[src/rtl/manual_mem_loader.sv]
// Front-panel data loader: debounced button, four-nibble word assembly,
// and auto-incrementing writes into data memory.
module manual_mem_loader #(
    parameter int unsigned DEBOUNCE_CYCLES = 5000,
    parameter int unsigned ADDR_W          = 8,
    parameter int unsigned DATA_W          = 16
) (
    input  logic              clk,
    input  logic              reset,
    input  logic              load_en,
    input  logic              button,
    input  logic [3:0]        nibble,
    output logic              d_we,
    output logic [ADDR_W-1:0] d_addr,
    output logic [DATA_W-1:0] d_dataout,
    output logic [DATA_W-1:0] entry,
    output logic [1:0]        nib_cnt,
    output logic              active
);

    localparam int unsigned CNT_W = $clog2(DEBOUNCE_CYCLES) + 1;
    localparam logic [CNT_W-1:0] CNT_LAST = CNT_W'(DEBOUNCE_CYCLES - 1);

    typedef enum logic [1:0] {IDLE, COLLECT, WRITE, ADVANCE} state_t;

    state_t            state, next_state;
    logic              sync1, sync2, stable, press;
    logic [CNT_W-1:0]  db_cnt;
    logic [ADDR_W-1:0] addr_ptr, addr_n;
    logic [DATA_W-1:0] entry_n, dout_n;
    logic [1:0]        nib_cnt_n;

    // Level is accepted only after DEBOUNCE_CYCLES consecutive mismatching cycles
    always_ff @(posedge clk or negedge reset) begin
        if (!reset) begin
            sync1  <= 1'b0;
            sync2  <= 1'b0;
            stable <= 1'b0;
            db_cnt <= '0;
            press  <= 1'b0;
        end else begin
            sync1 <= button;
            sync2 <= sync1;
            press <= 1'b0;
            if (sync2 == stable) begin
                db_cnt <= '0;
            end else if (db_cnt == CNT_LAST) begin
                stable <= sync2;
                db_cnt <= '0;
                press  <= sync2;
            end else begin
                db_cnt <= db_cnt + CNT_W'(1);
            end
        end
    end

    always_comb begin
        next_state = state;
        entry_n    = entry;
        nib_cnt_n  = nib_cnt;
        dout_n     = d_dataout;
        addr_n     = addr_ptr;
        case (state)
            IDLE: begin
                entry_n   = '0;
                nib_cnt_n = '0;
                if (load_en) next_state = COLLECT;
            end
            COLLECT: begin
                if (!load_en) begin
                    next_state = IDLE;
                    entry_n    = '0;
                    nib_cnt_n  = '0;
                end else if (press) begin
                    if (nib_cnt != 2'd3) begin
                        entry_n   = {entry[DATA_W-5:0], nibble};
                        nib_cnt_n = nib_cnt + 2'd1;
                    end else begin
                        dout_n     = {entry[DATA_W-5:0], nibble};
                        next_state = WRITE;
                    end
                end
            end
            WRITE: next_state = ADVANCE;
            ADVANCE: begin
                addr_n     = addr_ptr + ADDR_W'(1);
                entry_n    = '0;
                nib_cnt_n  = '0;
                next_state = load_en ? COLLECT : IDLE;
            end
            default: next_state = IDLE;
        endcase
    end

    always_ff @(posedge clk or negedge reset) begin
        if (!reset) begin
            state     <= IDLE;
            entry     <= '0;
            nib_cnt   <= '0;
            d_dataout <= '0;
            addr_ptr  <= '0;
            d_we      <= 1'b0;
        end else begin
            state     <= next_state;
            entry     <= entry_n;
            nib_cnt   <= nib_cnt_n;
            d_dataout <= dout_n;
            addr_ptr  <= addr_n;
            d_we      <= (next_state == WRITE);
        end
    end

    // Write address only moves in ADVANCE, so it is stable through WRITE
    assign d_addr = addr_ptr;
    assign active = (state != IDLE);

endmodule

[config.mk]
export PLATFORM = ihp-sg13g2
export DESIGN_NAME = manual_mem_loader
export DESIGN_NICKNAME = d
export VERILOG_FILES = /design/src/rtl/manual_mem_loader.sv
export SDC_FILE = /design/constraint.sdc
export NUM_CORES = 1
export LEC_CHECK = 0
export ABC_AREA = 1
export BUFFER_PORTS_ARGS = -buffer_cell sg13g2_buf_2
export CAP_MARGIN = 20
export CORE_MARGIN = 18
export CORE_UTILIZATION = 40
export CTS_BUF_LIST = sg13g2_buf_4
export DETAILED_ROUTE_END_ITERATION = 8
export HOLD_SLACK_MARGIN = 0.05
export SLEW_MARGIN = 25
export SYNTH_ARGS = -nofsm -noshare
export SYNTH_HDL_FRONTEND = slang
export SYNTH_SLANG_ARGS = --single-unit
[constraint.sdc]
create_clock -name clk -period 3.3 [get_ports clk]
set_input_delay 0.495 -clock clk [delete_from_list [all_inputs] [get_ports clk]]
set_output_delay 0.495 -clock clk [all_outputs]
set_load 0.02 [all_outputs]
=== After elaboration in Yosys (flattened, before gate mapping) ===
Cells that the tools add are included.

* Register bits after elaboration: 63
* Input port bits: 8
* Output and inout port bits: 44
* Logic and storage cells: 50

* Add/subtract/negate cells: 3
* Equal/unequal tests: 9
* Multiplexer cells: 18
* Bitwise logic cells: 2
* Reductions and logical operators: 7

{| class="wikitable"
|+ Operators with widths
! operator !! count
|-
| 16-bit 2-to-1 mux || 3
|-
| 16-bit one-hot mux with 2 select lines || 1
|-
| 14-bit 2-to-1 mux || 2
|-
| 14-bit by 1-bit adder with 14-bit output (second input constant) || 1
|-
| 14-bit by 13-bit == test with 1-bit output (second input constant) || 1
|-
| 2-bit 2-to-1 mux || 7
|-
| 8-bit by 1-bit adder with 8-bit output (second input constant) || 1
|-
| 2-bit one-hot mux with 4 select lines || 1
|-
| 2-bit == test (second input constant) || 3
|-
| 3-bit inequality test (second input constant) || 2
|-
| 2-bit one-hot mux with 2 select lines || 1
|-
| 4-bit AND reduction || 1
|-
| 2-bit nonzero test || 2
|-
| 1-bit 2-to-1 mux || 3
|-
| 3-bit AND reduction || 1
|-
| 2-bit by 1-bit adder with 2-bit output (second input constant) || 1
|-
| 2-bit by 1-bit == test with 1-bit output (second input constant) || 1
|-
| 2-bit logical NOT || 1
|-
| 2-bit inequality test (second input constant) || 1
|-
| 1-bit inverter || 2
|-
| 2-bit AND reduction || 1
|-
| 2-bit OR reduction || 1
|-
| 1-bit == test || 1
|}

=== Logic depth before layout (Yosys ltp) ===
Gate-level depths: netlist of the first run.

* Depth after elaboration: 6
* Gate-level depth with buffers: 9
* Gate-level depth less buffers: 8

=== Least setup slack after synthesis of the first run ===
Ideal clock, no wire load.

* Path kind: input to register
* From: in load_en
* To: reg entry[13]
* Library setup time: 0.130 ns
* Data arrival time: 1.059 ns
* Data required time: 3.170 ns
* Setup slack: 2.111 ns
* Stages on the path: 7
* Path buffers: 2
* Cells stage by stage: nand2_1 > inv_1 > a22oi_1 > buf_1 > buf_1 > nand3_1 > o21ai_1

* Cells in the longest elaborated chain, start to end: 2
* Elaborated cells between the ends (all ways): 5
* Those cells by class: 2 x eq/ne; 2 x mux; 1 x reduce/logical

{| class="wikitable"
|+ Ends and longest elaborated chain
! item !! line !! source
|-
| from (decl) || 10 || <nowiki>input logic load_en,</nowiki>
|-
| 3-bit inequality test (no line) or 16-bit 2-to-1 mux (tied branches) || -- ||
|-
| 3-bit AND reduction (no line) or 16-bit one-hot mux with 2 select lines (tied branches) || -- ||
|-
| to (signal assigned) || 105 || <nowiki>entry <= entry_n;</nowiki>
|-
| to (decl) || 16 || <nowiki>output logic [DATA_W-1:0] entry,</nowiki>
|}

Parallel ways exist; a longest one is shown, timed or not.
A chain may end at the register's enable or synchronous reset.

=== Worst setup path in the final report of the first run ===
* From: reg state[0]
* To: reg d_dataout[5]

* Cells in the longest elaborated chain, start to end: 2

{| class="wikitable"
|+ Ends and longest elaborated chain
! item !! line !! source
|-
| from (decl) || 26 || <nowiki>state_t state, next_state;</nowiki>
|-
| from (signal assigned) || 104 || <nowiki>state <= next_state;</nowiki>
|-
| 2-bit by 1-bit == test with 1-bit output || 63 || <nowiki>case (state)</nowiki>
|-
| 4-bit AND reduction (no line) || -- ||
|-
| to (signal assigned) || 107 || <nowiki>d_dataout <= dout_n;</nowiki>
|-
| to (decl) || 15 || <nowiki>output logic [DATA_W-1:0] d_dataout,</nowiki>
|}

No other way between the ends.

==> results.md, run 1 <==
* Status: complete, but fails checks
* Failing checks: fanout limit
* Setup Viol. Count Final at 0
* Number of DRC markers in iteration 0 at 68
* Wire per inst at 23.30 um
* Origin of the critical flop-to-flop path: state[0]$_DFF_PN0_
* Max Freq at 712.6 MHz
* Clock transition at path regs at ~0.040 ns
* Yosys reg bits at 63
* Max Root-Sink Buffers at 2
* Dominant cell type by area after synthesis: dfrbpq_1
* Critical path cell sequence: inv_1 -> nor2_1 -> nand2_1 -> inv_1 -> nand2_1 -> buf_1 -> buf_1 -> buf_1 -> o21ai_1
* R2R Setup Slk at roughly 1.9 ns
* Max layer used: Metal4
* CP Capture Type: flip-flop
* DRC at 0
* Hpwl dp at between 5000 and 6000 um
* FP Rows at 28
* TritonRoute pass-1 iters at 4
* Antenna violations before repair at 0
* Port Buffer Count at a little over 50
* Avg Cell Area, Syn at between 15 and 20 um2
* Post-CTS sizing at 0
* Routed Antenna Nets at 0
* Commonest non-fill, non-tap cell in the layout: dfrbpq_1
* Buffers & Inverters on Critical Path at 5
* Type of origin of the critical path: flip-flop
* HP Class: reg -> reg
* Non-filler instance count after layout at about 330
* RSZ-0062 raised after global routing: false
* Hold Path End: sync2$_DFF_PN0_
* Well Taps at 0
* Metal2 WL at around 3900 um
* All-layer global routing usage at approximately 5.4%
* Synth unique cells at 20
* Crit path time final at 1.403 ns
* Vias in the first global route at 1987
* Top cell by count, worst path: buf_1
* Via Count at ~1900
* Diode count at 0
* Area Overhead vs Synth at 16.77%
* CTS root buf: buf_4
* Final setup TNS at 0 ns
* Drt total wl at between 7000 and 8000 um
* Synth Cell Area at approximately 0.0047 mm2
* Clk Latency, worst-skew pair at ~0.28 ns
* First-pass GRT wire length at between 10000 and 15000 um
* Hold Path Origin: sync1$_DFF_PN0_
* Inserted Clock Buffers at 17
* Die extent in x at 144.2 um
* Critical path type: reg -> reg
* Finished Core Util at 48.07%
* Cell family with most CP delay: buffers and inverters
* Pin count of the biggest net entering global routing at 17
* Final hold vios at 0
* Postcts setup bufs at 0
* # IOs at 52
* Reg2reg path depth at 9
* TritonCTS clock tree: built
* Max-capacitance violation count at 0
* Max-slew violations at 0
* Leak at 390.7 nW
* H-tree depth at 4
* Placer congestion estimate at 0.5107
* Die height at between 100 and 150 um
* Synth top area cells: dfrbpq_1 (66%), o21ai_1 (5.8%), nand2_1 (5.3%)
* Syn Inst Count at between 200 and 300
* Share of layout cells above drive strength 1 at 21.39%
* DR WL Metal3 at roughly 3800 um
* Reg2reg end: d_dataout[5]$_DFFE_PN0P_
* DP Area at approximately 0.0052 mm2
* # hold bufs at CTS at 0
* Power Density at 262.6 mW/mm2
* Core area at ~0.011 mm2
* Slew at the pin with the worst max-slew slack at between 0.2 and 0.3 ns
* Most frequent cells in the layout: dfrbpq_1 (63), buf_2 (51), inv_1 (37)
* Max transition margin at 88.69%
* Initial core utilization at 41.17%
* Fill count at 685
* Register area share after synthesis at around two thirds
* Drt via density at about 5.7
* Fin nets at between 300 and 400
* CP peak stage delay at 0.19 ns
* Worst Path Max Fanout at 8
* DR WL Metal4 at between 70 and 80 um
* TritonCTS Sinks at 63
* Post-Layout Inst Area at 0.005470 mm2
* Slowest CP cell: nand2_1
* Skew final at 0.006827 ns
* Pins over their fanout limit at 1
* Fin crit share at approximately 43%
* Total grt overflow at 0
* Synth warn at 1
* Die area at approximately 0.021 mm2
* WP data required at 3.45 ns
* Peak VDD IR at a little under 3000 uV
* Inst Count DP at approximately 310
* Hold path depth at 0
* Synth top area share at 65.88%
* CP arrival at around 1.6 ns
* Post-synth net total at 261
* Power Total at approximately 0.0014 W
## through the flow
stage / setup WS [ns] / hold WS, ns
after floorplan: 2.111 / 0.1836
after global placement: 1.712 / 0.1864
after detailed placement: 1.675 / 0.1865
after CTS: 1.888 / 0.1970
after global routing: 1.740 / 0.1984
final: 1.897 / 0.1956
## worst max-delay path by stage
| stage | startpoint | end | cells after the start |
|---|---|---|---|
| floorplan | load_en | entry[13]$_DFFE_PN0P_ | 7 |
| global placement | load_en | d_dataout[13]$_DFFE_PN0P_ | 8 |
| detailed placement | load_en | entry[11]$_DFFE_PN0P_ | 8 |
| CTS | state[0]$_DFF_PN0_ | d_dataout[13]$_DFFE_PN0P_ | 9 |
| global route | state[0]$_DFF_PN0_ | d_dataout[13]$_DFFE_PN0P_ | 9 |
| finish | state[0]$_DFF_PN0_ | d_dataout[5]$_DFFE_PN0P_ | 9 |
## registers in the layout (all words and copies together) (netlist names)
signal	count
d_dataout	16
entry	16
db_cnt	14
d_addr	8
nib_cnt	2
state	2
d_we	1
press	1
stable	1
sync1	1
sync2	1
## Yosys cell counts (all sizes together)
cell type  instances
a21oi              7
a22oi              2
buf                9
dfrbpq            63
inv               36
mux2               4
nand2             34
nand2b             3
nand3             19
nand4              2
nor2              15
nor2b              5
nor3              14
nor4               2
o21ai             30
xnor2              4
xor2               4
## logic make-up after synthesis
family                    share of synthesized area (%)
xor gates and xnor gates                          2.479
muxes                                             1.549
buffers and inverters                             5.616
and+or+nand+nor                                   16.85
DFF                                               65.88
AOI/OAI and AO/OA                                 7.628
## power by group
group	internal (W)	switching, W	total [W]
logic	0.0000105	0.0000272	0.0000378
registers	0.00104	0.00000383	0.00104
clock network	0.000188	0.000170	0.000358
## area by class of cell
cell class                 instances  area, um2  area share [%]
clock inverter                     1      5.443         0.09950
timing repair buffer              70      600.6           10.98
sequential                        63       3086           56.42
clock buffer                      17      246.8           4.511
inverter                          36      196.0           3.582
multi-input combinational        145       1335           24.41
## per-layer routing
metal / global-route usage [%] / vias up
Metal1: - / 1029
Metal2: 12.64 / 837
Metal3: 9.373 / 18
Metal4: 0 / 0
Metal5: 0 / -
Power figures use the tool's default switching activity.
==> run 2: changes to the inputs <==
==> constraint.sdc (replaced) <==
create_clock -name clk -period 1.3 [get_ports clk]
set_input_delay 0.195 -clock clk [delete_from_list [all_inputs] [get_ports clk]]
set_output_delay 0.195 -clock clk [all_outputs]
set_load 0.02 [all_outputs]
==> run 2 against run 1 <==
Effect of this change:
- the run still ends with fanout limit unresolved
- via count up 3.1%
- first-iteration DRC count up 26%
- worst setup slack worse by 1.8 ns
- core utilization grew 1.3 points
- global-route usage about the same
- final cell count increased by 3.6%
- critical path depth decreased by 1
- largest cell class unchanged
- largest power group unchanged
==> results.md, run 2 (same netlist as run 1, synthesis figures left out) <==
* WP data required at 1.46 ns
* DR WL Metal3 at ~3800 um
* Max-slew violations at 0
* Hold Path Origin: nibble[2]
* Wire per inst at 22.65 um
* Vias in the first global route at between 2000 and 2500
* HP Class: in -> reg
* Routed Antenna Nets at 0
* PnR worst setup slack at roughly 0.13 ns
* Metal2 WL at between 3000 and 4000 um
* Clock transition at path regs at around 0.040 ns
* Fin nets at between 300 and 400
* Pin count of the biggest net entering global routing at 17
* CP Capture Type: flip-flop
* Status: complete, but fails checks
* Top cell by count, worst path: nand2_1
* Fill count at approximately 670
* Drt via density at between 5 and 6
* TritonCTS clock tree: built
* Final hold vios at 0
* Hold path depth at 3
* Max Root-Sink Buffers at 2
* Most frequent cells in the layout: dfrbpq_1 (62), buf_2 (60), inv_1 (37)
* Inserted Clock Buffers at 17
* Share of layout cells above drive strength 1 at between 20% and 30%
* Skew final at ~0.004 ns
* Slew at the pin with the worst max-slew slack at between 0.2 and 0.25 ns
* Worst Path Max Fanout at 5
* Reg2reg path depth at 8
* WHS at ~0.093 ns
* Placer congestion estimate at between 0.5 and 0.6
* Initial core utilization at between 40% and 50%
* Failing checks: fanout limit
* Max transition margin at between 90% and 100%
* Critical path type: reg -> reg
* Reg2reg end: d_addr[7]$_DFFE_PN0P_
* Setup Viol. Count Final at 0
* Commonest non-fill, non-tap cell in the layout: dfrbpq_1
* Finished Core Util at between 40 and 50%
* Hpwl dp at between 5000 and 6000 um
* Leak at slightly below 400 nW
* Die extent in x at roughly 140 um
* Clk Latency, worst-skew pair at 0.28 ns
* CP peak stage delay at about 0.22 ns
* Port Buffer Count at just over 50
* Antenna violations before repair at 0
* Type of origin of the critical path: flip-flop
* Pins over their fanout limit at 1
* Worst slack, placed at 0.1329 ns
* FP Rows at 28
* Number of DRC markers in iteration 0 at 86
* Worst setup path startpoint: state[1]$_DFF_PN0_
* Area Overhead vs Synth at 19.95%
* Diode count at 0
* CTS root buf: buf_4
* Peak VDD IR at 4689 uV
* Die height at approximately 140 um
* R2R Setup Slk at 0.13 ns
* Max Freq at around 850 MHz
* Die area at 0.02080 mm2
* TritonCTS Sinks at 63
* Crit path time final at between 1 and 1.5 ns
* Drt total wl at a little under 8000 um
* # IOs at 52
* Origin of the critical flop-to-flop path: state[1]$_DFF_PN0_
* Leading registers by flop count: d_dataout (16), entry (16), db_cnt (14)
* Via Count at 1943
* Max-capacitance violation count at 0
* First-pass GRT wire length at between 10000 and 15000 um
* Final setup TNS at 0 ns
* Slowest CP cell: dfrbpq_1
* Fin crit share at between 90% and 100%
* Power Density at about 650 mW/mm2
* CP arrival at around 1.3 ns
* All-layer global routing usage at roughly 5.5%
* Well Taps at 0
* RSZ-0062 raised after global routing: false
* Power Total at about 0.0037 W
* DR WL Metal4 at roughly 27 um
* TritonRoute pass-1 iters at 4
* Core area at around 0.011 mm2
* Total grt overflow at 0
* Critical path cell sequence: nand2_1 -> nor3_1 -> nand2_1 -> nor2b_1 -> nand2_1 -> nor2b_2 -> nand2_1 -> xnor2_1
* Hold Path End: entry[2]$_DFFE_PN0P_
* H-tree depth at 4
* DRC at 0
[run 2: metrics by stage]
stage / area [um2] / cells
2_1_floorplan: 4685 / 253
3_3_place_gp: 5345 / 325
3_5_place_dp: 5345 / 325
4_1_cts: 5614 / 344
5_1_grt: 5619 / 344
6_report: 5619 / 344
[run 2: how the worst max path moves through the flow]
stage / to / slack [ns] / cells past startpoint
global route: db_cnt[13]$_DFF_PN0_ / 0.01 / 7
floorplan: d_addr[7]$_DFFE_PN0P_ / 0.16 / 8
detailed placement: d_addr[7]$_DFFE_PN0P_ / 0.13 / 8
CTS: d_addr[7]$_DFFE_PN0P_ / 0.08 / 8
global placement: d_addr[7]$_DFFE_PN0P_ / 0.18 / 8
finish: d_addr[7]$_DFFE_PN0P_ / 0.13 / 8
[run 2: worst max-delay path, delay by kind of cell, from the launching register on]
family,cells,cell delay [ns]
XOR/XNOR,1,0.11
flip-flops,1,0.22
AND/OR/NAND/NOR,7,0.72
[run 2: metal layers]
layer / global-route usage (%) / share of wire, % / vias up
Metal1: - / - / 1059
Metal4: 0 / 0.35 / 2
Metal2: 12.68 / 51 / 872
Metal5: 0 / 0.077 / -
Metal3: 9.506 / 49 / 10
[run 2: final cells by class]
type | instances | area [um2] | area share, %
clock buffers | 17 | 246.8 | 4.391
clock inverters | 1 | 5.443 | 0.09687
inverters | 36 | 196.0 | 3.487
multi-input cells | 145 | 1339 | 23.83
flip-flops and latches | 63 | 3088 | 54.96
repair buffers | 82 | 743.9 | 13.24
[run 2: report_power, final]
group / internal [W] / switching [W]
combinational: 0.0000363 / 0.0000710
sequential: 0.00263 / 0.00000956
clock: 0.000476 / 0.000426
total: 0.00315 / 0.000506
[run 2: timing repair]
action / in CTS / in global routing
hold endpoints to repair: 1 / 0
setup buffers: 0 / 0
gates resized for setup: 0 / 2
hold buffers: 1 / 0
endpoints found under the setup margin: 0 / 2
==> run 3: changes to the inputs <==
--- a/config.mk
+++ b/config.mk
@@ -12,6 +12,7 @@
 export CORE_UTILIZATION = 40
 export CTS_BUF_LIST = sg13g2_buf_4
 export DETAILED_ROUTE_END_ITERATION = 8
+export GPL_TIMING_DRIVEN = 0
 export HOLD_SLACK_MARGIN = 0.05
 export SLEW_MARGIN = 25
 export SYNTH_ARGS = -nofsm -noshare
==> constraint.sdc (replaced) <==
create_clock -name clk -period 1.2 [get_ports clk]
set_input_delay 0.18 -clock clk [delete_from_list [all_inputs] [get_ports clk]]
set_output_delay 0.18 -clock clk [all_outputs]
set_load 0.02 [all_outputs]
==> run 3 against run 2 <==
Effect of this change:
- the flow still finishes with violations (fanout limit)
- non-clock buffer count is 12 higher
- first-iteration DRC count increased by 35%
- critical path depth decreased by 1
- sequential cell count unchanged
- core utilization up 1.5 points
- sequential power grew 8.3%
- power increased by 9.0%
- clock power rose by 10%
- sequential share of layout area shrank 1.5 points
- clock-buffer cell count stayed put
- largest cell class unchanged
- highest routed layer is now Metal4
==> results.md, run 3 (same netlist as run 1, synthesis figures left out) <==
* Fill count at 667
* Placer congestion estimate at ~0.51
* Antenna violations before repair at 0
* Number of DRC markers in iteration 0 at between 100 and 150
* Drt total wl at between 8000 and 9000 um
* Die area at 0.02080 mm2
* Pin count of the biggest net entering global routing at 17
* Fin crit share at approximately 95%
* Share of layout cells above drive strength 1 at around 30%
* Crit path time final at 1.143 ns
* Leading registers by flop count: d_dataout (16), entry (16), db_cnt (14)
* Commonest non-fill, non-tap cell in the layout: buf_2
* Die extent in x at 144.2 um
* Area Overhead vs Synth at 23.55%
* Failing checks: fanout limit
* Total grt overflow at 0
* Clk Latency, worst-skew pair at 0.28 ns
* RSZ-0062 raised after global routing: true
* Setup Viol. Count Final at 0
* DP Area at around 0.0053 mm2
* Area of the multi-input gates at 0.001390 mm2
* H-tree depth at 4
* Max Root-Sink Buffers at 2
* First-pass GRT wire length at approximately 14000 um
* Most frequent cells in the layout: buf_2 (61), dfrbpq_1 (59), inv_1 (34)
* P_int at 0.003412 W
* Inserted Clock Buffers at 17
* Status: complete, but fails checks
* Drt via density at approximately 5.6
* Routed Antenna Nets at 0
* Vias in the first global route at about 2100
* CP arrival at around 1.3 ns
* Max transition margin at between 90% and 100%
* Sequential group share of total power at a little under three quarters
* Post-Layout Inst Area at 0.005788 mm2
* Peak VDD IR at 7267 uV
* Via Count at around 2000
* Clock power share at 24.9%
* Power Density at ~690 mW/mm2
* Slew at the pin with the worst max-slew slack at between 0.2 and 0.25 ns
* Critical path type: reg -> reg
* DRC at 0
* Gate power share at between 3 and 4%
* Sw power at 0.0005696 W
* Max-capacitance violation count at 0
* Die height at about 140 um
* All-layer global routing usage at roughly 5.9%
* Well Taps at 0
* Wire per inst at roughly 24 um
* Skew final at about 0.0039 ns
* Port Buffer Count at between 50 and 60
* TritonRoute pass-1 iters at 4
* HP Class: in -> reg
* Max Freq at 875.3 MHz
* Leak at between 300 and 400 nW
* CTS root buf: buf_4
* CP Capture Type: flip-flop
* TritonCTS Sinks at 63
* PnR worst setup slack at around 0.057 ns
* Final hold vios at 0
* Diode count at 0
* Pins over their fanout limit at 1
* Storage cell area at about 0.0031 mm2
* Worst Path Max Fanout at 4
* Switching part of the total at 14.31%
* WHS at 0.08827 ns
* WP data required at between 1 and 1.5 ns
* Initial core utilization at 41.17%
* FP Rows at 28
* Hpwl dp at between 6000 and 7000 um
* Type of origin of the critical path: flip-flop
* # IOs at 52
* Clock transition at path regs at 0.04 ns
* Max-slew violations at 0
* Core area at ~0.011 mm2
* Fin nets at between 300 and 400
* Worst slack, placed at -0.1589 ns
* TritonCTS clock tree: built
[run 3: cell count changes in the layout (fill, tap and decap cells not counted), sizes merged]
cell / previous run / this run
buf: 98 / 110
[run 3: repair_timing]
| action | in CTS | in global routing |
|---|---|---|
| endpoints found under the hold margin | 1 | 0 |
| gates resized for setup | 19 | 21 |
| endpoints found under the setup margin | 37 | 38 |
| pin swaps | 4 | 8 |
| hold buffers | 1 | 0 |
| setup buffers | 10 | 8 |
[run 3: routing by layer]
metal   wire [um]  part of all wire [%]  GRT usage, %
Metal2       4604                    53         14.60
Metal4         85                  0.98             0
Metal3       3994                    46         9.721
Metal5          0                     0             0
[run 3: area by class of cell]
cell class,count,share of cell area [%]
flip-flops and latches,63,53.45
inverters,36,3.542
repair buffers,85,13.35
multi-input cells,145,24.01
clock buffers,17,4.263
clock inverters,1,0.09404
plain buffers,9,1.285
[run 3: stage by stage]
step,TNS (ns),cells,util (%),total power (W)
2_1_floorplan,0,253,-,0.002937
3_3_place_gp,-0.9951,304,45.23,0.002997
3_5_place_dp,-4.473,323,46.44,0.003009
4_1_cts,-0.01207,352,49.98,0.003995
5_1_grt,-0.3646,356,50.86,0.004105
6_report,0,356,50.86,0.003982
[run 3: power groups by stage]
stage,Sequential [W],Combinational (W),Clock (W)
2_1_floorplan,0.00290,0.0000368,0
3_3_place_gp,0.00290,0.000102,0
3_5_place_dp,0.00289,0.000115,0
4_1_cts,0.00286,0.000121,0.00101
5_1_grt,0.00286,0.000141,0.00110
6_report,0.00286,0.000127,0.000992
[run 3: critical path, cell delays in order, from the launching register on]
cell and delay, ns:
dfrbpq_2 0.19, nand3_1 0.13, nor3_2 0.11, nand4_1 0.16, nor3_2 0.15, buf_1 0.13
a21oi_1 0.06, nor3_1 0.08
[run 3: worst paths after layout]
path / startpoint / endpoint / slack [ns] / cells after the start
max in group asynchronous: reset / db_cnt[3]$_DFF_PN0_ / 0.20 / 5
worst min register to register: sync1$_DFF_PN0_ / sync2$_DFF_PN0_ / 0.20 / 0
worst max register to register: db_cnt[1]$_DFF_PN0_ / db_cnt[12]$_DFF_PN0_ / 0.06 / 7
min in group asynchronous: reset / sync1$_DFF_PN0_ / 0.20 / 2
worst max-delay path: db_cnt[1]$_DFF_PN0_ / db_cnt[12]$_DFF_PN0_ / 0.06 / 7
worst min-delay path: load_en / state[0]$_DFF_PN0_ / 0.09 / 3
